`config.mk`:
```
export PLATFORM = ihp-sg13g2
export DESIGN_NAME = pc_seq
export DESIGN_NICKNAME = d
export VERILOG_FILES = /design/src/rtl/pc_seq_pkg.sv /design/src/rtl/pc_seq_reg.sv /design/src/rtl/pc_seq.sv
export SDC_FILE = /design/constraint.sdc
export NUM_CORES = 1
export LEC_CHECK = 0
export BUFFER_PORTS_ARGS = -buffer_cell sg13g2_buf_2
export CELL_PAD_IN_SITES_DETAIL_PLACEMENT = 0
export CELL_PAD_IN_SITES_GLOBAL_PLACEMENT = 1
export CORE_MARGIN = 22
export CORE_UTILIZATION = 35
export CTS_BUF_LIST = sg13g2_buf_8
export CTS_CLUSTER_DIAMETER = 50
export DETAILED_ROUTE_END_ITERATION = 8
export PLACE_DENSITY = 0.85
export RECOVER_POWER = 25
export SKIP_CTS_REPAIR_TIMING = 1
export SYNTH_ARGS = -nofsm -noshare
export SYNTH_HDL_FRONTEND = slang
export SYNTH_SLANG_ARGS = --single-unit
```
`constraint.sdc`:
```
create_clock -name clk -period 2.1 [get_ports clk]
set_input_delay 0.105 -clock clk [delete_from_list [all_inputs] [get_ports clk]]
set_output_delay 0.105 -clock clk [all_outputs]
set_load 0.02 [all_outputs]
```
`src/rtl/pc_seq_pkg.sv`:
```
// Shared encodings and defaults for the next-PC sequencer.
package pc_seq_pkg;

    typedef enum logic [1:0] {
        NPC_SEQ = 2'b00,
        NPC_BR  = 2'b01,
        NPC_J   = 2'b10,
        NPC_JR  = 2'b11
    } npc_op_e;

    typedef enum logic {
        ST_HANDLER = 1'b0,
        ST_RUN     = 1'b1
    } seq_state_e;

    localparam logic [4:0]  EXC_INT      = 5'd0;
    localparam logic [4:0]  EXC_ADEL     = 5'd4;

    localparam logic [31:0] DEF_RESET_PC = 32'h0000_3000;
    localparam logic [31:0] DEF_EXC_VEC  = 32'h0000_4180;

endpackage

```
`src/rtl/pc_seq_reg.sv`:
```
// Program counter register: async active-low reset to RESET_PC, load when en.
module pc_reg
    import pc_seq_pkg::*;
#(
    parameter logic [31:0] RESET_PC = DEF_RESET_PC
) (
    input  logic        clk,
    input  logic        rst_n,
    input  logic        en,
    input  logic [31:0] d,
    output logic [31:0] q
);

    always_ff @(posedge clk or negedge rst_n) begin
        if (!rst_n)
            q <= RESET_PC;
        else if (en)
            q <= d;
    end

endmodule

```
`src/rtl/pc_seq.sv`:
```
// Next-PC sequencer and exception controller.
// Optional jr alignment exception enabled by defining PC_ALIGN_CHECK_EN.
module pc_seq
    import pc_seq_pkg::*;
#(
    parameter logic [31:0] RESET_PC = DEF_RESET_PC,
    parameter logic [31:0] EXC_VEC  = DEF_EXC_VEC
) (
    input  logic        clk,
    input  logic        rst_n,
    input  logic        stall,
    input  logic [1:0]  npc_op,
    input  logic        br_taken,
    input  logic [15:0] imm16,
    input  logic [25:0] instr_index,
    input  logic [31:0] rs_val,
    input  logic        irq,
    input  logic        eret,
    output logic [31:0] pc,
    output logic [31:0] pc_plus4,
    output logic [31:0] epc,
    output logic        in_handler,
    output logic        int_ack,
    output logic [4:0]  exc_code
);

    seq_state_e  state;
    logic [31:0] npc;
    logic [31:0] pc_d;
    logic [31:0] jr_target;
    logic        adel;

`ifdef PC_ALIGN_CHECK_EN
    assign jr_target = rs_val;
    assign adel      = (npc_op == NPC_JR) && (rs_val[1:0] != 2'b00);
`else
    assign jr_target = rs_val & 32'hFFFF_FFFC;
    assign adel      = 1'b0;
`endif

    assign pc_plus4   = pc + 32'd4;
    assign in_handler = (state == ST_HANDLER);

    always_comb begin
        npc = pc_plus4;
        case (npc_op_e'(npc_op))
            NPC_SEQ: npc = pc_plus4;
            NPC_BR:  npc = br_taken ? pc_plus4 + {{14{imm16[15]}}, imm16, 2'b00} : pc_plus4;
            NPC_J:   npc = {pc_plus4[31:28], instr_index, 2'b00};
            NPC_JR:  npc = jr_target;
            default: npc = pc_plus4;
        endcase
    end

    always_comb begin
        pc_d = npc;
        if (adel)
            pc_d = EXC_VEC;
        else if (irq && state == ST_RUN)
            pc_d = EXC_VEC;
        else if (eret && state == ST_HANDLER)
            pc_d = epc;
    end

    pc_reg #(.RESET_PC(RESET_PC)) u_pc_reg (
        .clk   (clk),
        .rst_n (rst_n),
        .en    (~stall),
        .d     (pc_d),
        .q     (pc)
    );

    // int_ack clears every edge so it stays a single-cycle pulse even under stall
    always_ff @(posedge clk or negedge rst_n) begin
        if (!rst_n) begin
            state    <= ST_RUN;
            epc      <= '0;
            int_ack  <= 1'b0;
            exc_code <= EXC_INT;
        end else begin
            int_ack <= 1'b0;
            if (!stall) begin
                if (adel) begin
                    epc      <= pc;
                    state    <= ST_HANDLER;
                    exc_code <= EXC_ADEL;
                    int_ack  <= 1'b1;
                end else if (irq && state == ST_RUN) begin
                    epc      <= npc;
                    state    <= ST_HANDLER;
                    exc_code <= EXC_INT;
                    int_ack  <= 1'b1;
                end else if (eret && state == ST_HANDLER) begin
                    state <= ST_RUN;
                end
            end
        end
    end

endmodule

```
`ihp-sg13g2_excerpts/config.mk`:
```
# From ihp-sg13g2/config.mk (excerpt)
# A value set with ?= is a default, which the design's own settings replace.
export DONT_USE_CELLS += \
sg13g2_lgcp_1 \
sg13g2_sighold \
sg13g2_slgcp_1 \
sg13g2_dfrbp_2
export IO_PLACER_V ?= Metal2
export IO_PLACER_H ?= Metal3
export CORE_MARGIN ?= 17.5
export PLACE_DENSITY ?= 0.65
export MIN_ROUTING_LAYER    ?= Metal2
export MAX_ROUTING_LAYER    ?= Metal5
```
`ihp-sg13g2_excerpts/tech.lef`:
```
# From ihp-sg13g2/lef/sg13g2_tech.lef (excerpt)
LAYER Metal2
  TYPE ROUTING ;
  DIRECTION VERTICAL ;
  PITCH 0.48 ;
  WIDTH 0.20 ;
END Metal2
LAYER Metal3
  TYPE ROUTING ;
  DIRECTION HORIZONTAL ;
  PITCH 0.42 ;
  WIDTH 0.20 ;
END Metal3
LAYER Metal4
  TYPE ROUTING ;
  DIRECTION VERTICAL ;
  PITCH 0.48 ;
  WIDTH 0.20 ;
END Metal4
LAYER Metal5
  TYPE ROUTING ;
  DIRECTION HORIZONTAL ;
  PITCH 0.42 ;
  WIDTH 0.20 ;
END Metal5
# From ihp-sg13g2/lef/sg13g2_stdcell.lef (excerpt)
SITE CoreSite
  CLASS CORE ;
  SIZE 0.48 BY 3.78 ;
END CoreSite
```
`ihp-sg13g2_excerpts/setRC.tcl`:
```
# From ihp-sg13g2/setRC.tcl (excerpt)
# Resistance in kohm and capacitance in pF, per um of wire. Final timing uses extracted values instead.
set_layer_rc -layer Metal2 -resistance 2.53519E-03 -capacitance 1.69121E-04
set_layer_rc -layer Metal3 -resistance 1.54329E-03 -capacitance 1.82832E-04
set_layer_rc -layer Metal4 -resistance 6.31424E-04 -capacitance 1.66454E-04
set_layer_rc -layer Metal5 -resistance 6.84051E-04 -capacitance 8.57431E-05
set_wire_rc -signal -resistance 2.07259E-03 -capacitance 1.73072E-04
set_wire_rc -clock -resistance 2.48603E-03 -capacitance 1.44812E-04
```
`ihp-sg13g2_excerpts/cells.lib`:
```
/* An excerpt, not the whole library; the values are those that the flow read. Cells: for some kinds
   of gate, the type with the most total area after synthesis (run 1). Some cells of the worst setup
   path after layout (run 1) are included. Delay tables are given for some arcs of that path. Where
   several tables fit an arc's edges, the slowest sets its delay; tables that set no delay on this
   path are left out. Other cells, attributes and tables are omitted. */
/* ihp-sg13g2/lib/sg13g2_stdcell_typ_1p20V_25C.lib */
library (sg13g2_stdcell_typ_1p20V_25C) {
  delay_model : table_lookup;
  capacitive_load_unit (1,pf);
  leakage_power_unit : "1pW";
  time_unit : "1ns";
  voltage_unit : "1V";
  input_threshold_pct_fall : 50;
  input_threshold_pct_rise : 50;
  nom_temperature : 25;
  nom_voltage : 1.2;
  output_threshold_pct_fall : 50;
  output_threshold_pct_rise : 50;
  slew_lower_threshold_pct_fall : 20;
  slew_lower_threshold_pct_rise : 20;
  slew_upper_threshold_pct_fall : 80;
  slew_upper_threshold_pct_rise : 80;
  operating_conditions (sg13g2_stdcell_typ_1p20V_25C) {
    process : 1;
    temperature : 25;
    voltage : 1.2;
  }
  lu_table_template (TIMING_DELAY_7x7ds1) {
    variable_1 : input_net_transition;
    variable_2 : total_output_net_capacitance;
  }
  cell (sg13g2_buf_1) {
    area : 7.2576;
    cell_leakage_power : 110.317;
    pin (X) {
      direction : "output";
      function : "A";
    }
    pin (A) {
      direction : "input";
      capacitance : 0.00226339;
      rise_capacitance : 0.00229273;
      fall_capacitance : 0.00223405;
    }
  }
  cell (sg13g2_buf_8) {
    area : 23.5872;
    pin (X) {
      direction : "output";
      function : "A";
      timing () {
        related_pin : "A";
        timing_sense : positive_unate;
        timing_type : combinational;
        cell_fall (TIMING_DELAY_7x7ds1) {
          index_1 ("0.0186, 0.0966, 0.174, 0.3294, 0.6408, 1.263, 2.5074");
          index_2 ("0.001, 0.1872, 0.312, 0.5184, 0.864, 1.44, 2.4");
          values ( \
            "0.0630408, 0.128584, 0.164302, 0.222447, 0.319423, 0.480942, 0.749679", \
            "0.100198, 0.166951, 0.202729, 0.260967, 0.357986, 0.519298, 0.787991", \
            "0.124937, 0.193854, 0.229647, 0.287936, 0.384826, 0.546217, 0.814808", \
            "0.160674, 0.234479, 0.270332, 0.328381, 0.425315, 0.58644, 0.855168", \
            "0.209615, 0.292884, 0.329405, 0.386781, 0.483137, 0.643491, 0.912004", \
            "0.270826, 0.368124, 0.405768, 0.465241, 0.5607, 0.720198, 0.98756", \
            "0.347584, 0.465706, 0.509064, 0.569767, 0.666411, 0.82741, 1.09411" \
          );
        }
      }
    }
    pin (A) {
      direction : "input";
      capacitance : 0.00856578;
      rise_capacitance : 0.00870885;
      fall_capacitance : 0.00842272;
    }
  }
  cell (sg13g2_dfrbpq_1) {
    area : 48.9888;
    cell_leakage_power : 510.516;
    pin (Q) {
      direction : "output";
      function : "IQ";
    }
    pin (CLK) {
      direction : "input";
      capacitance : 0.00276968;
      rise_capacitance : 0.00296935;
      fall_capacitance : 0.00253673;
    }
    pin (D) {
      direction : "input";
      capacitance : 0.00141962;
      rise_capacitance : 0.00140953;
      fall_capacitance : 0.00142972;
    }
    pin (RESET_B) {
      direction : "input";
      capacitance : 0.00508666;
      rise_capacitance : 0.00509659;
      fall_capacitance : 0.00507838;
    }
    ff (IQ,IQN) {
      clear : "RESET_B'";
      clocked_on : "CLK";
      next_state : "D";
    }
  }
  cell (sg13g2_dfrbpq_2) {
    area : 50.8032;
    pin (Q) {
      direction : "output";
      function : "IQ";
      timing () {
        related_pin : "CLK";
        timing_sense : non_unate;
        timing_type : rising_edge;
        cell_rise (TIMING_DELAY_7x7ds1) {
          index_1 ("0.0186, 0.0966, 0.174, 0.3294, 0.6408, 1.263, 2.5074");
          index_2 ("0.001, 0.0468, 0.078, 0.1296, 0.216, 0.36, 0.6");
          values ( \
            "0.167479, 0.239245, 0.282804, 0.354412, 0.474129, 0.673521, 1.006", \
            "0.205028, 0.276785, 0.320311, 0.392013, 0.511729, 0.711206, 1.04357", \
            "0.230715, 0.302456, 0.345941, 0.417511, 0.537241, 0.736556, 1.0695", \
            "0.269105, 0.340814, 0.384362, 0.455974, 0.575667, 0.774967, 1.10725", \
            "0.3243, 0.396061, 0.439583, 0.511148, 0.630938, 0.830225, 1.16242", \
            "0.400433, 0.47233, 0.515871, 0.587529, 0.707205, 0.906748, 1.23883", \
            "0.502744, 0.575123, 0.618683, 0.690349, 0.810033, 1.00941, 1.34157" \
          );
        }
      }
    }
    pin (CLK) {
      direction : "input";
      capacitance : 0.00277906;
      rise_capacitance : 0.00297907;
      fall_capacitance : 0.00254571;
    }
    pin (D) {
      direction : "input";
      capacitance : 0.00142328;
      rise_capacitance : 0.00141333;
      fall_capacitance : 0.00143324;
    }
    pin (RESET_B) {
      direction : "input";
      capacitance : 0.00513072;
      rise_capacitance : 0.00514108;
      fall_capacitance : 0.00512209;
    }
    ff (IQ,IQN) {
      clear : "RESET_B'";
      clocked_on : "CLK";
      next_state : "D";
    }
  }
  cell (sg13g2_mux2_1) {
    area : 18.144;
    cell_leakage_power : 246.339;
    pin (X) {
      direction : "output";
      function : "(!S*A0)+(S*A1)";
      timing () {
        related_pin : "S";
        timing_sense : positive_unate;
        timing_type : combinational;
        when : "(!A0 * A1)";
        cell_fall (TIMING_DELAY_7x7ds1) {
          index_1 ("0.0186, 0.0966, 0.174, 0.3294, 0.6408, 1.263, 2.5074");
          index_2 ("0.001, 0.0234, 0.039, 0.0648, 0.108, 0.18, 0.3");
          values ( \
            "0.108231, 0.174103, 0.210186, 0.268315, 0.364718, 0.52482, 0.791297", \
            "0.13872, 0.20482, 0.241274, 0.299409, 0.395742, 0.555853, 0.822246", \
            "0.160688, 0.228133, 0.264794, 0.323126, 0.419581, 0.579726, 0.846489", \
            "0.194421, 0.265247, 0.302119, 0.360774, 0.4575, 0.617735, 0.884337", \
            "0.242293, 0.319649, 0.357619, 0.416473, 0.513441, 0.673999, 0.940927", \
            "0.305747, 0.394415, 0.434667, 0.494957, 0.591891, 0.752426, 1.01931", \
            "0.392534, 0.498699, 0.543199, 0.606752, 0.705641, 0.86717, 1.13446" \
          );
        }
      }
      timing () {
        related_pin : "S";
        timing_sense : negative_unate;
        timing_type : combinational;
        when : "(A0 * !A1)";
        cell_fall (TIMING_DELAY_7x7ds1) {
          index_1 ("0.0186, 0.0966, 0.174, 0.3294, 0.6408, 1.263, 2.5074");
          index_2 ("0.001, 0.0234, 0.039, 0.0648, 0.108, 0.18, 0.3");
          values ( \
            "0.138607, 0.204684, 0.240811, 0.299048, 0.395457, 0.555442, 0.821987", \
            "0.171992, 0.237997, 0.274246, 0.332492, 0.428918, 0.58914, 0.855724", \
            "0.193266, 0.259153, 0.295551, 0.353757, 0.450214, 0.610351, 0.876965", \
            "0.223782, 0.289763, 0.326061, 0.384371, 0.480781, 0.640974, 0.90745", \
            "0.268417, 0.334422, 0.370815, 0.429111, 0.525507, 0.685743, 0.952196", \
            "0.330238, 0.396961, 0.433315, 0.491585, 0.588106, 0.748273, 1.01484", \
            "0.412935, 0.481315, 0.517845, 0.576458, 0.672935, 0.833431, 1.0999" \
          );
        }
      }
    }
    pin (A0) {
      direction : "input";
      capacitance : 0.00278055;
      rise_capacitance : 0.00282301;
      fall_capacitance : 0.00273808;
    }
    pin (A1) {
      direction : "input";
      capacitance : 0.00288461;
      rise_capacitance : 0.0029269;
      fall_capacitance : 0.00284232;
    }
    pin (S) {
      direction : "input";
      capacitance : 0.00505031;
      rise_capacitance : 0.00509659;
      fall_capacitance : 0.00500403;
    }
  }
  cell (sg13g2_o21ai_1) {
    area : 9.072;
    cell_leakage_power : 126.64;
    pin (Y) {
      direction : "output";
      function : "!((A1+A2)*B1)";
    }
    pin (A1) {
      direction : "input";
      capacitance : 0.00337155;
      rise_capacitance : 0.00346418;
      fall_capacitance : 0.00327892;
    }
    pin (A2) {
      direction : "input";
      capacitance : 0.0033406;
      rise_capacitance : 0.00352754;
      fall_capacitance : 0.00315366;
    }
    pin (B1) {
      direction : "input";
      capacitance : 0.00320963;
      rise_capacitance : 0.00329962;
      fall_capacitance : 0.00311964;
    }
  }
  cell (sg13g2_xnor2_1) {
    area : 14.5152;
    cell_leakage_power : 194.767;
    pin (Y) {
      direction : "output";
      function : "!(A^B)";
    }
    pin (A) {
      direction : "input";
      capacitance : 0.00562179;
      rise_capacitance : 0.00565498;
      fall_capacitance : 0.0055886;
    }
    pin (B) {
      direction : "input";
      capacitance : 0.00508831;
      rise_capacitance : 0.00510961;
      fall_capacitance : 0.00506701;
    }
  }
}
```
# Word-level counts from Yosys, hierarchy flattened
# Cells that the tools add are included.
# Widths: inputs -> output; s select.
# op_classes
n_reduce_logical,6
n_eq_ne,3
n_addsub,2
bitwise_logic,2
mux,8
# op_table
operator,n
$pmux 32 s4,1
$mux 32,3
$add 32x3->32 const B,1
$add 32x32->32,1
$eq 2x2->1 const B,2
$mux 1,4
$reduce_and 2->1,2
$eq 2x1->1 const B,1
$logic_and 1x1->1,2
$logic_not 2->1,1
$not 1->1,2
$reduce_bool 2->1,1
# word_totals
output_inout_bits,103
ff_bits,66

# Longest topological paths before layout
# Gate-level depths: netlist (run 1).
# logic_depth
word_depth,6
ltp_mapped,15

# Hierarchy
# A second synthesis (run 1) with hierarchy kept.
# unflattened
cells_unflattened,1006
area_unflattened_um2,12823.4
# by_module_without_submodules
module,cells_each,area_per_inst_um2,instances
pc_seq,934,10479.2,1
pc_reg,72,2344.2,1

# Least setup slack after synthesis (run 1)
# Ideal clock, no wire load.
# synth_path
kind,register -> register
start,reg u_pc_reg.q[5]
end,reg epc[30]
arrival_ns,2.172
slack_ns,-0.200
required_ns,1.973
n_path_buf,3
synth_period_minus_slack_ns,2.300
stages_incl_launch_ff,15
cell_sequence,dfrbpq_1 buf_8 nand4_1 buf_2 buf_2 nor4_1 xnor2_1 nand3_1 nand3_1 a21o_1 and3_1 o21ai_1 mux2_1 mux2_1 a22oi_1
# synth_via
elab_chain_cells,4
# synth_rtl
item,line,rtl
start: declaration,pc_seq_reg.sv:11,output logic [31:0] q
start signal: assignment,pc_seq_reg.sv:16,q <= RESET_PC;
start signal: assignment,pc_seq_reg.sv:18,q <= d;
$add 32x3->32,pc_seq.sv:41,assign pc_plus4 = pc + 32'd4;
via pc_plus4[16],pc_seq.sv:20,"output logic [31:0] pc_plus4,"
$add 32x32->32,pc_seq.sv:48,"NPC_BR: npc = br_taken ? pc_plus4 + {{14{imm16[15]}}, imm16, 2'b00} : pc_plus4;"
$mux 32,pc_seq.sv:48,
$pmux 32 s4,pc_seq.sv:46,case (npc_op_e'(npc_op))
end signal: assignment,pc_seq.sv:84,epc <= pc;
end signal: assignment,pc_seq.sv:89,epc <= npc;
end: declaration,pc_seq.sv:21,"output logic [31:0] epc,"
# The timed path passes the listed nets, and every way through them passes these cells.
# A chain may end at the register's enable or synchronous reset.

# Worst setup path after layout (run 1)
# layout_path
start,reg u_pc_reg.q[5]
end,reg u_pc_reg.q[24]
# layout_via
elab_chain_cells,6
# layout_rtl
item,line,rtl
$add 32x3->32 *,pc_seq.sv:41,
$add 32x32->32,pc_seq.sv:48,
$mux 32,pc_seq.sv:48,
$pmux 32 s4 *,pc_seq.sv:46,
$mux 32 *,pc_seq.sv:61,else if (eret && state == ST_HANDLER)
$mux 32 *,pc_seq.sv:59,else if (irq && state == ST_RUN)
# Every way passes the cells marked *; elsewhere a longest branch is shown, timed or not.

# Use of the excerpt's cells after synthesis (run 1)
# synth_cell_usage
cell,n,total_area_um2
dfrbpq_1,66,3233.3
mux2_1,54,979.8
o21ai_1,87,789.3
xnor2_1,52,754.8
buf_1,78,566.1
buf_8,3,70.8
types not in the excerpt (30),614,5712.2
all cells,954,12106.1

# Slew, load and delay along the final worst setup path (run 1)
# Extracted parasitics: loads include the wires, and delays are computed at the effective capacitance, not at the whole load.
# layout_launch
kind,register -> register
launch_clk_at_ns,0.2275
# layout_path_arcs
cell,pins,edges,input_wire_delay_ns,in_slew_ns,output_load_pF,arc_delay_ns
dfrbpq_2,CLK -> Q,rise -> rise,0.0000,0.0283,0.0140,0.1926
nand4_1,D -> Y,rise -> fall,0.0002,0.0418,0.0096,0.1595
buf_8,A -> X,fall -> fall,0.0001,0.1376,0.0502,0.1308
buf_8,A -> X,fall -> fall,0.0012,0.0370,0.0380,0.0848
nor3_2,C -> Y,fall -> rise,0.0002,0.0293,0.0093,0.0873
xnor2_1,B -> Y,rise -> rise,0.0001,0.0923,0.0245,0.2204
buf_1,A -> X,rise -> rise,0.0002,0.2253,0.0069,0.1314
xnor2_1,B -> Y,rise -> fall,0.0001,0.0438,0.0093,0.0866
nor4_2,B -> Y,fall -> rise,0.0001,0.0756,0.0102,0.1800
nand3_1,B -> Y,rise -> fall,0.0002,0.1468,0.0054,0.1206
buf_4,A -> X,fall -> fall,0.0000,0.0806,0.0183,0.1042
a21oi_2,A1 -> Y,fall -> rise,0.0002,0.0300,0.0271,0.1239
mux2_1,S -> X,rise -> fall,0.0008,0.1436,0.0094,0.2095
mux2_1,S -> X,fall -> fall,0.0002,0.0538,0.0040,0.1310
a221oi_1,C1 -> Y,fall -> rise,0.0000,0.0389,0.0098,0.1343
a21o_1,A1 -> X,rise -> rise,0.0001,0.1901,0.0045,0.1572
# layout_path_end
arrival_ns,2.4853
required_ns,2.2075
slack_ns,-0.2778

==> results of run 1 <==
final timing paths:
kind	to	slack [ns]	cells after the start
max in group asynchronous	u_pc_reg.q[15]	1.28	3
min reg2reg	epc[31]	0.30	2
min in group asynchronous	epc[27]	0.26	1
max reg2reg	u_pc_reg.q[24]	-0.28	15
max	u_pc_reg.q[24]	-0.28	15
min	state	0.11	4
area by class of cell:
type | instances | share of cell area [%]
clock inverter | 14 | 0.472
multi-input combinational | 731 | 49.1
timing repair buffer | 478 | 25.4
clock buffer | 17 | 2.48
inverter | 63 | 2.16
sequential | 66 | 20.1
tie | 5 | 0.225
routing by layer:
metal / global-route usage, % / wire length [um]
Metal3: 15.3 / 17400
Metal5: 0 / 39
Metal2: 24.1 / 20600
Metal4: 0.304 / 2030
where the power goes:
group / internal [mW] / switching, mW / total [mW]
Combinational: 1.37 / 1.85 / 3.22
Sequential: 2.23 / 0.241 / 2.47
Clock: 0.609 / 0.416 / 1.03
Total: 4.21 / 2.50 / 6.72
cells in the final DEF (no fill, tap or decap), types with 54 or more instances in the layout:
cell	instances
nand3_1	55
inv_1	74
a21oi_1	54
buf_2	201
nor2_1	64
dfrbpq_1	58
o21ai_1	87
buf_1	259
nand2_1	71
cells by family after synthesis:
family	count (synthesis)	synth area share [%]
other cells	1	0.0599
mux	55	8.41
xor+xnor	62	7.43
compound gates	230	19.5
simple gates	384	28.5
buf+inv	156	9.38
flops	66	26.7
state kept, by name, indices dropped and copies added, names as in the netlist:
register,cells
epc,32
int_ack,1
state,1
u_pc_reg.q,32
critical path: cells and delay by family, from the launching register on:
kind	cells	cell delay (ns)
AOI/OAI and AO/OA	3	0.41
xor gates and xnor gates	2	0.31
buffers and inverters	4	0.44
DFF	1	0.19
muxes	2	0.34
and+or+nand+nor	4	0.55
==> impl_results.md, run 1 <==
- Synth cell types: 36
- Vias in the first global route: 8,132
- CP max-delay cell: xnor2_1
- CP Cell Sequence: nand4_1 -> buf_8 -> buf_8 -> nor3_2 -> xnor2_1 -> buf_1 -> xnor2_1 -> nor4_2 -> nand3_1 -> buf_4 -> a21oi_2 -> mux2_1 -> mux2_1 -> a221oi_1 -> a21o_1
- Setup slack after layout: -0.278 ns
- Rel. slew slack: 86.6%
- H-tree Lvls: 4
- Layout Skew: 0.00518 ns
- Leading area contributor after synthesis: dfrbpq_1
- Initial detailed-routing violation count: 643
- Initial core utilization: 35.2%
- Die area: 0.0529 mm2
- Synth Flop Type: dfrbpq_1
- Clk buf depth: 2
- Hold Startpoint: stall
- Initial antenna violation count: 0
- Pin count of the biggest net entering global routing: 17
- CP startpoint kind: flip-flop
- Top post-synthesis cells by area: dfrbpq_1, mux2_1, o21ai_1
- Post-route ant nets: 0
- Worst Path Arrival: 2.49 ns
- Per-cell routed wire length: 29.2 um
- Critical path fanouts, max: 7
- Mapped Cells: 954
- Overflow after GRT: 0
- Port buffer count: 177
- Storage element area: 0.00325 mm2
- Status: complete, but fails checks
- Violated checks: fanout limit, setup timing
- DR vias: 8,532
- Tot Pwr: 6.72 mW
- Placement Setup Slack: -0.274 ns
- Core Rows: 49
- Overall routing resource usage: 9.68%
- CTS root buf: buf_8
- Die Width: 230 um
- Fmax: 421 MHz
- Mean Syn Cell Area: 12.7 um2
- VDD IR max: 9.80 mV
- Hold crit path type: primary input to flip-flop
- Max Cap Viol: 0
- Leak: 1210 nW
- Vias per cell: 6.21
- Antenna cells: 0
- Final Hold Viols: 0
- PwrDens: 416 mW/mm2
- Crit. End Element: flip-flop
- Routed Wire Length: 40,100 um
- Top post-synthesis cells by count: o21ai_1, buf_1, nand2_1
- Reg2reg start: u_pc_reg.q[5]
- Yosys reg bits: 66
- Clk sink count: 66
- Tcrit/Tclk final: 113%
- Pre-Repair DR Iteration Count: 5
- Die height: 230 um
- Top-area cell type share of the netlist area: 26.7%
- Placed insts: 1,294
- First-pass GRT wire length: 57,900 um
- Fillers: 2,205
- Multi-input logic area: 0.00793 mm2
- Cell with the most instances after synthesis: o21ai_1
- CTS tree: built
- Clock slew at reported path FFs: 0.03 ns
- Area after DPL: 0.0149 mm2
- Hold WS: 0.114 ns
- Placer Congestion: 0.536
- Fin util: 46.9%
- Sequential cell area fraction in the yosys report: 26.7%
- Synth Cell Area: 0.0121 mm2
- Max-fanout violation count: 1
- Critical path data required time: 2.21 ns
- Num CTS Buffers: 17
- Tap cells: 0
- Yosys warns: 1
- Clock Latency Late Sink: 0.23 ns
- Finish-stage setup viols: 38
- I/O Pins: 185
- Final Slew Violations: 0
- Final Cell Area: 0.0161 mm2
- Worst slew pin tran: 0.336 ns
- Non-Filler Instances: 1,374
- Post-DP HPWL: 32,400 um
- CP max stage delay: 0.22 ns
- Share of cells above drive strength 1: 21.0%
- Fin nets: 1,444
- Setup crit start: u_pc_reg.q[5]
- Remaining DRCs: 0
- RSZ-0062 raised after global routing: true
- Setup_tns: -7.07 ns
- P&R area growth vs syn: 33.3%
- Kind of critical path: flip-flop to flip-flop
- Tmin final: 2.38 ns
- Core area: 0.0344 mm2
Note: power is estimated with default switching activity, not from simulation.
==> inputs of run 2 (changes only) <==
--- a/config.mk
+++ b/config.mk
@@ -14,7 +14,6 @@
 export CTS_CLUSTER_DIAMETER = 50
 export DETAILED_ROUTE_END_ITERATION = 8
 export PLACE_DENSITY = 0.85
-export RECOVER_POWER = 25
 export SKIP_CTS_REPAIR_TIMING = 1
 export SYNTH_ARGS = -nofsm -noshare
 export SYNTH_HDL_FRONTEND = slang
==> constraint.sdc (replaced) <==
create_clock -name clk -period 2.1 [get_ports clk]
set_input_delay 0.105 -clock clk [delete_from_list [all_inputs] [get_ports clk]]
set_output_delay 0.105 -clock clk [all_outputs]
set_load 0.05 [all_outputs]
==> run 2 against run 1 <==
Net effect:
- global-route usage grew 0.067 points
- total power grew 9.1%
- critical path depth is the same
- clock power is essentially flat
- design area is essentially flat
- core utilization is essentially flat
- the run still ends with fanout limit, setup timing unresolved
- largest power group unchanged
- flip-flop and latch count is the same
- via count shrank 0.56%
- sequential share of layout area is essentially flat
- count of clock-buffer cells in the layout is the same
- maximum frequency shrank 2.2%
- critical endpoint is now u_pc_reg.q[26]
==> impl_results.md, run 2 (synthesis gave the netlist of run 1 again) <==
- CP startpoint kind: flip-flop (unchanged)
- Fillers: 2,182 (was 2,205)
- Metal4 routed WL: 2420 um (was 2030 um)
- Tmin final: 2.43 ns (was 2.38 ns)
- Fin util: 46.9% (about the same)
- Num CTS Buffers: 17 (unchanged)
- Placer Congestion: 0.542 (was 0.536)
- Final Slew Violations: 0 (unchanged)
- Setup slack after layout: -0.331 ns (was -0.278 ns)
- Vias in the first global route: 8,259 (was 8,132)
- Fin nets: 1,439 (was 1,444)
- Fmax: 411 MHz (was 421 MHz)
- Status: complete, but fails checks (unchanged)
- Final Hold Viols: 0 (unchanged)
- Area after DPL: 0.0150 mm2 (was 0.0149 mm2)
- Finish-stage setup viols: 39 (was 38)
- Leak: 1220 nW (was 1210 nW)
- Per-cell routed wire length: 29.2 um (about the same)
- Commonest non-fill, non-tap cells in the layout: buf_1, buf_2, o21ai_1, inv_1, nand2_1 (unchanged)
- Critical path fanouts, max: 5 (was 7)
- Layout Skew: 0.00394 ns (was 0.00518 ns)
- Kind of critical path: flip-flop to flip-flop (unchanged)
- Max Cap Viol: 0 (unchanged)
- Initial core utilization: 35.2% (unchanged)
- Routed Wire Length: 40,000 um (was 40,100 um)
- Wire length on Metal2: 19,900 um (was 20,600 um)
- Worst slew pin tran: 0.390 ns (was 0.336 ns)
- Clk buf depth: 2 (unchanged)
- Vias per cell: 6.20 (was 6.21)
- Routed wl Metal3: 17,700 um (was 17,400 um)
- CP Cell Sequence: nand4_1 -> buf_4 -> buf_8 -> nor3_2 -> xnor2_1 -> buf_2 -> nand2_2 -> a221oi_1 -> a21o_1 -> buf_1 -> nand3_1 -> a221oi_1 -> xnor2_1 -> o21ai_1 -> a21o_1 (was nand4_1 -> buf_8 -> buf_8 -> nor3_2 -> xnor2_1 -> buf_1 -> xnor2_1 -> nor4_2 -> nand3_1 -> buf_4 -> a21oi_2 -> mux2_1 -> mux2_1 -> a221oi_1 -> a21o_1)
- First-pass GRT wire length: 58,200 um (was 57,900 um)
- Tap cells: 0 (unchanged)
- Pin count of the biggest net entering global routing: 17 (unchanged)
- PwrDens: 454 mW/mm2 (was 416 mW/mm2)
- Initial detailed-routing violation count: 653 (was 643)
- Post-route ant nets: 0 (unchanged)
- Die area: 0.0529 mm2 (unchanged)
- CP max stage delay: 0.21 ns (was 0.22 ns)
- P&R area growth vs syn: 33.4% (was 33.3%)
- Max-fanout violation count: 1 (unchanged)
- H-tree Lvls: 4 (unchanged)
- CTS tree: built (unchanged)
- Worst Path Arrival: 2.54 ns (was 2.49 ns)
- Non-Filler Instances: 1,369 (was 1,374)
- Top Layer Used: Metal5 (unchanged)
- Core area: 0.0344 mm2 (unchanged)
- Pre-Repair DR Iteration Count: 4 (was 5)
- Commonest non-fill, non-tap cell in the layout: buf_1 (unchanged)
- CTS root buf: buf_8 (unchanged)
- I/O Pins: 185 (unchanged)
- Biggest regs: epc (32), u_pc_reg.q (32) (unchanged)
- Critical path data required time: 2.21 ns (about the same)
- Final Cell Area: 0.0161 mm2 (about the same)
- Overall routing resource usage: 9.74% (was 9.68%)
- Violated checks: fanout limit, setup timing (unchanged)
- CP max-delay cell: a221oi_1 (was xnor2_1)
- Placed insts: 1,302 (was 1,294)
- Clock Latency Late Sink: 0.23 ns (about the same)
- Overflow after GRT: 0 (unchanged)
- Clock slew at reported path FFs: 0.03 ns (about the same)
- VDD IR max: 8.12 mV (was 9.80 mV)
- Share of cells above drive strength 1: 22.4% (was 21.0%)
- Antenna cells: 0 (unchanged)
- Die height: 230 um (unchanged)
- Hold crit path type: primary input to asynchronous set/reset pin (was primary input to flip-flop)
- Remaining DRCs: 0 (unchanged)
- Rel. slew slack: 84.4% (was 86.6%)
- Clk sink count: 66 (unchanged)
- Post-DP HPWL: 33,300 um (was 32,400 um)
- Crit. End Element: flip-flop (unchanged)
- DR vias: 8,484 (was 8,532)
- Initial antenna violation count: 0 (unchanged)
- Core Rows: 49 (unchanged)
- Hold WS: 0.109 ns (was 0.114 ns)
- Setup_tns: -7.22 ns (was -7.07 ns)
- RSZ-0062 raised after global routing: true (unchanged)
- Tcrit/Tclk final: 116% (was 113%)
- Die Width: 230 um (unchanged)
- Port buffer count: 177 (unchanged)
## run 2: cell count changes in the layout (fill, tap and decap cells not counted), moves of 2 or more
cell / delta
a21oi_1: -4
a21oi_2: +4
buf_1: -21
buf_2: +12
buf_4: +5
dfrbpq_1: -2
dfrbpq_2: +2
mux2_1: +2
mux2_2: -2
## run 2: final cells by class
class / count / area [um2] / area share, %
Sequential cell: 66 / 3250 / 20.1
Inverter: 63 / 350 / 2.17
Clock buffer: 17 / 401 / 2.48
Tie cell: 5 / 36.3 / 0.225
Timing Repair Buffer: 473 / 4090 / 25.3
Multi-Input combinational cell: 731 / 7950 / 49.2
Clock inverter: 14 / 76.2 / 0.472
## run 2: metal layers
metal,up-vias,global-route usage [%]
Metal5,-,0
Metal4,8,0.321
Metal3,371,15.8
Metal2,3918,23.8
Metal1,4187,-
## run 2: worst max-delay path: cells and delay by family (launching register included)
family / cells / cell delay (ns)
flops: 1 / 0.19
xor+xnor: 2 / 0.32
simple gates: 4 / 0.45
compound gates: 5 / 0.90
buf+inv: 4 / 0.43
## run 2: worst paths after layout
path                               start        endpoint  slack, ns  depth (start not counted)
max                        u_pc_reg.q[2]  u_pc_reg.q[26]      -0.33                         15
min                                rst_n         epc[24]       0.11                          1
max reg2reg                u_pc_reg.q[2]  u_pc_reg.q[26]      -0.33                         15
min reg2reg                      epc[31]         epc[31]       0.30                          2
max in group asynchronous          rst_n   u_pc_reg.q[1]       1.29                          4
min in group clk                   stall           state       0.14                          4
## run 2: metrics by stage
step	total power [mW]	setup WS [ns]
4_1_cts	7.16	-0.335
3_5_place_dp	6.14	-0.275
5_1_grt	7.69	-0.471
6_report	7.33	-0.331
3_3_place_gp	6.10	-0.160
2_1_floorplan	4.82	-0.365
## run 2: power breakdown
group	switching (mW)	internal, mW
Sequential	0.239	2.23
Combinational	2.48	1.38
Clock	0.393	0.608
Total	3.11	4.22
==> inputs of run 3 (changes only) <==
--- a/config.mk
+++ b/config.mk
@@ -6,7 +6,7 @@
 export NUM_CORES = 1
 export LEC_CHECK = 0
 export BUFFER_PORTS_ARGS = -buffer_cell sg13g2_buf_2
-export CELL_PAD_IN_SITES_DETAIL_PLACEMENT = 0
+export CELL_PAD_IN_SITES_DETAIL_PLACEMENT = 1
 export CELL_PAD_IN_SITES_GLOBAL_PLACEMENT = 1
 export CORE_MARGIN = 22
 export CORE_UTILIZATION = 35
==> run 3 against run 2 <==
Net effect:
- the flow still finishes with violations (fanout limit, setup timing)
- design area increased by 2.1%
- core utilization increased by 0.97 points
- routed wire length increased by 37%
- total power is 7.3% higher
- worst setup slack worse by 0.24 ns
- hold slack improved by 0.012 ns
- count of clock-buffer cells in the layout unchanged
- first-iteration DRC count is 78% higher
- combinational power increased by 11%
- largest cell class unchanged
- largest power group unchanged
- highest routed layer unchanged
==> impl_results.md, run 3 (synthesis gave the netlist of run 1 again) <==
- Critical path fanouts, max: 4 (was 5)
- Commonest non-fill, non-tap cell in the layout: buf_1 (unchanged)
- Clk sink count: 66 (unchanged)
- Post-route ant nets: 0 (unchanged)
- Kind of critical path: flip-flop to flip-flop (unchanged)
- Tcrit/Tclk final: 127% (was 116%)
- Num CTS Buffers: 17 (unchanged)
- I/O Pins: 185 (unchanged)
- Tap cells: 0 (unchanged)
- Vias in the first global route: 8,836 (was 8,259)
- Clock Latency Late Sink: 0.23 ns (about the same)
- VDD IR max: 5.82 mV (was 8.12 mV)
- CP startpoint kind: flip-flop (unchanged)
- Non-Filler Instances: 1,399 (was 1,369)
- Area after DPL: 0.0150 mm2 (unchanged)
- Post-DP HPWL: 36,900 um (was 33,300 um)
- PwrDens: 477 mW/mm2 (was 454 mW/mm2)
- Max Cap Viol: 0 (unchanged)
- Fillers: 2,663 (was 2,182)
- Overflow after GRT: 0 (unchanged)
- Initial core utilization: 35.2% (unchanged)
- Clock slew at reported path FFs: 0.03 ns (about the same)
- Reg2reg path depth: 17 (was 15)
- Fin nets: 1,469 (was 1,439)
- Leak: 1030 nW (was 1220 nW)
- CP endpoint: u_pc_reg.q[20] (was u_pc_reg.q[26])
- Commonest non-fill, non-tap cells in the layout: buf_1, buf_2, o21ai_1, nand2_1, inv_1 (was buf_1, buf_2, o21ai_1, inv_1, nand2_1)
- Reg2reg end: u_pc_reg.q[20] (was u_pc_reg.q[26])
- Per-cell routed wire length: 39.1 um (was 29.2 um)
- Status: complete, but fails checks (unchanged)
- CTS tree: built (unchanged)
- Tmin final: 2.67 ns (was 2.43 ns)
- Antenna cells: 0 (unchanged)
- Vias per cell: 7.19 (was 6.20)
- Core area: 0.0344 mm2 (unchanged)
- Placer Congestion: 0.542 (unchanged)
- Pre-Repair DR Iteration Count: 4 (unchanged)
- Pin count of the biggest net entering global routing: 17 (unchanged)
- Seq pwr share: 32.1% (was 33.7%)
- Finish-stage setup viols: 58 (was 39)
- Rel. slew slack: 82.6% (was 84.4%)
- H-tree Lvls: 4 (unchanged)
- Slack of the worst reg-to-reg path: -0.57 ns (was -0.33 ns)
- Biggest regs: epc (32), u_pc_reg.q (32) (unchanged)
- Share of cells above drive strength 1: 23.2% (was 22.4%)
- Setup crit start: u_pc_reg.q[2] (unchanged)
- Tot Pwr: 7.87 mW (was 7.33 mW)
- Remaining DRCs: 0 (unchanged)
- Die height: 230 um (unchanged)
- Int Pwr: 4.31 mW (was 4.22 mW)
- Placed insts: 1,302 (unchanged)
- Die area: 0.0529 mm2 (unchanged)
- P_sw: 3.56 mW (was 3.11 mW)
- Core Rows: 49 (unchanged)
- First-pass GRT wire length: 67,500 um (was 58,200 um)
- Hold crit path type: primary input to asynchronous set/reset pin (unchanged)
- Critical path data required time: 2.21 ns (about the same)
- CTS root buf: buf_8 (unchanged)
- Worst slew pin tran: 0.436 ns (was 0.390 ns)
- Die Width: 230 um (unchanged)
- Logic gate share of total power: 54.4% (was 52.6%)
- Clk buf depth: 2 (unchanged)
- Port buffer count: 177 (unchanged)
- DR vias: 10,100 (was 8,484)
- Placement Setup Slack: -0.315 ns (was -0.275 ns)
- Final Slew Violations: 0 (unchanged)
- Violated checks: fanout limit, setup timing (unchanged)
- Setup slack after layout: -0.570 ns (was -0.331 ns)
- Final Hold Viols: 0 (unchanged)
- Layout Skew: 0.00547 ns (was 0.00394 ns)
- Net Sw Frac: 45.2% (was 42.4%)
- RSZ-0062 raised after global routing: true (unchanged)
- Routed Wire Length: 54,700 um (was 40,000 um)
- Max-fanout violation count: 1 (unchanged)
- Final Cell Area: 0.0165 mm2 (was 0.0161 mm2)
- P&R area growth vs syn: 36.1% (was 33.4%)
- Overall routing resource usage: 11.4% (was 9.74%)
- Reg2reg start: u_pc_reg.q[2] (unchanged)
- Fmax: 375 MHz (was 411 MHz)
- Initial detailed-routing violation count: 1,164 (was 653)
- Clock power share: 13.5% (was 13.7%)
- Initial antenna violation count: 0 (unchanged)
- Worst Path Arrival: 2.78 ns (was 2.54 ns)
- Crit. End Element: flip-flop (unchanged)
- Hold WS: 0.122 ns (was 0.109 ns)
run 3: power groups by stage:
stage	registers (mW)	clock network (mW)	logic, mW
finish	2.53	1.06	4.28
global route	2.54	1.11	4.50
CTS	2.49	1.02	3.79
detailed placement	2.49	0	3.73
global placement	2.47	0	3.63
floorplan	3.04	0	1.79
run 3: worst min path at each step:
stage / endpoint / depth (start not counted)
after floorplan: epc[0] / 0
after global placement: epc[31] / 2
after detailed placement: epc[28] / 2
after CTS: epc[24] / 1
after global routing: u_pc_reg.q[26] / 1
final: epc[24] / 1
run 3: routing by layer:
layer	track usage (%)	wire [um]	vias to the layer above
Metal3	16.7	21500	927
Metal1	-	-	4245
Metal5	0	120	-
Metal4	0.769	7350	22
Metal2	29.5	25700	4858
run 3: final cells by class:
cell class,instances,area (um2),area share [%]
clock inverters,14,76.2,0.462
flip-flops and latches,66,3250,19.7
tie cells,5,36.3,0.220
inverters,63,356,2.16
clock buffers,17,401,2.43
multi-input cells,731,7980,48.4
repair buffers,503,4380,26.6
run 3: per-stage QoR:
step | TNS (ns) | utilization, %
floorplan | -7.90 | -
global placement | -3.33 | 43.6
detailed placement | -6.76 | 43.6
CTS | -9.42 | 45.0
global route | -24.12 | 47.9
finish | -18.85 | 47.9
run 3: worst max-delay path, stage by stage, from the launching register on:
cell	delay (ns)
dfrbpq_2	0.21
nand4_1	0.21
buf_4	0.15
nor4_2	0.21
buf_2	0.18
mux2_1	0.18
a22oi_1	0.14
buf_1	0.13
nand2_2	0.07
a221oi_1	0.13
buf_2	0.15
buf_2	0.10
or2_1	0.09
a22oi_1	0.10
xnor2_1	0.14
buf_2	0.12
a221oi_1	0.15
o21ai_1	0.09
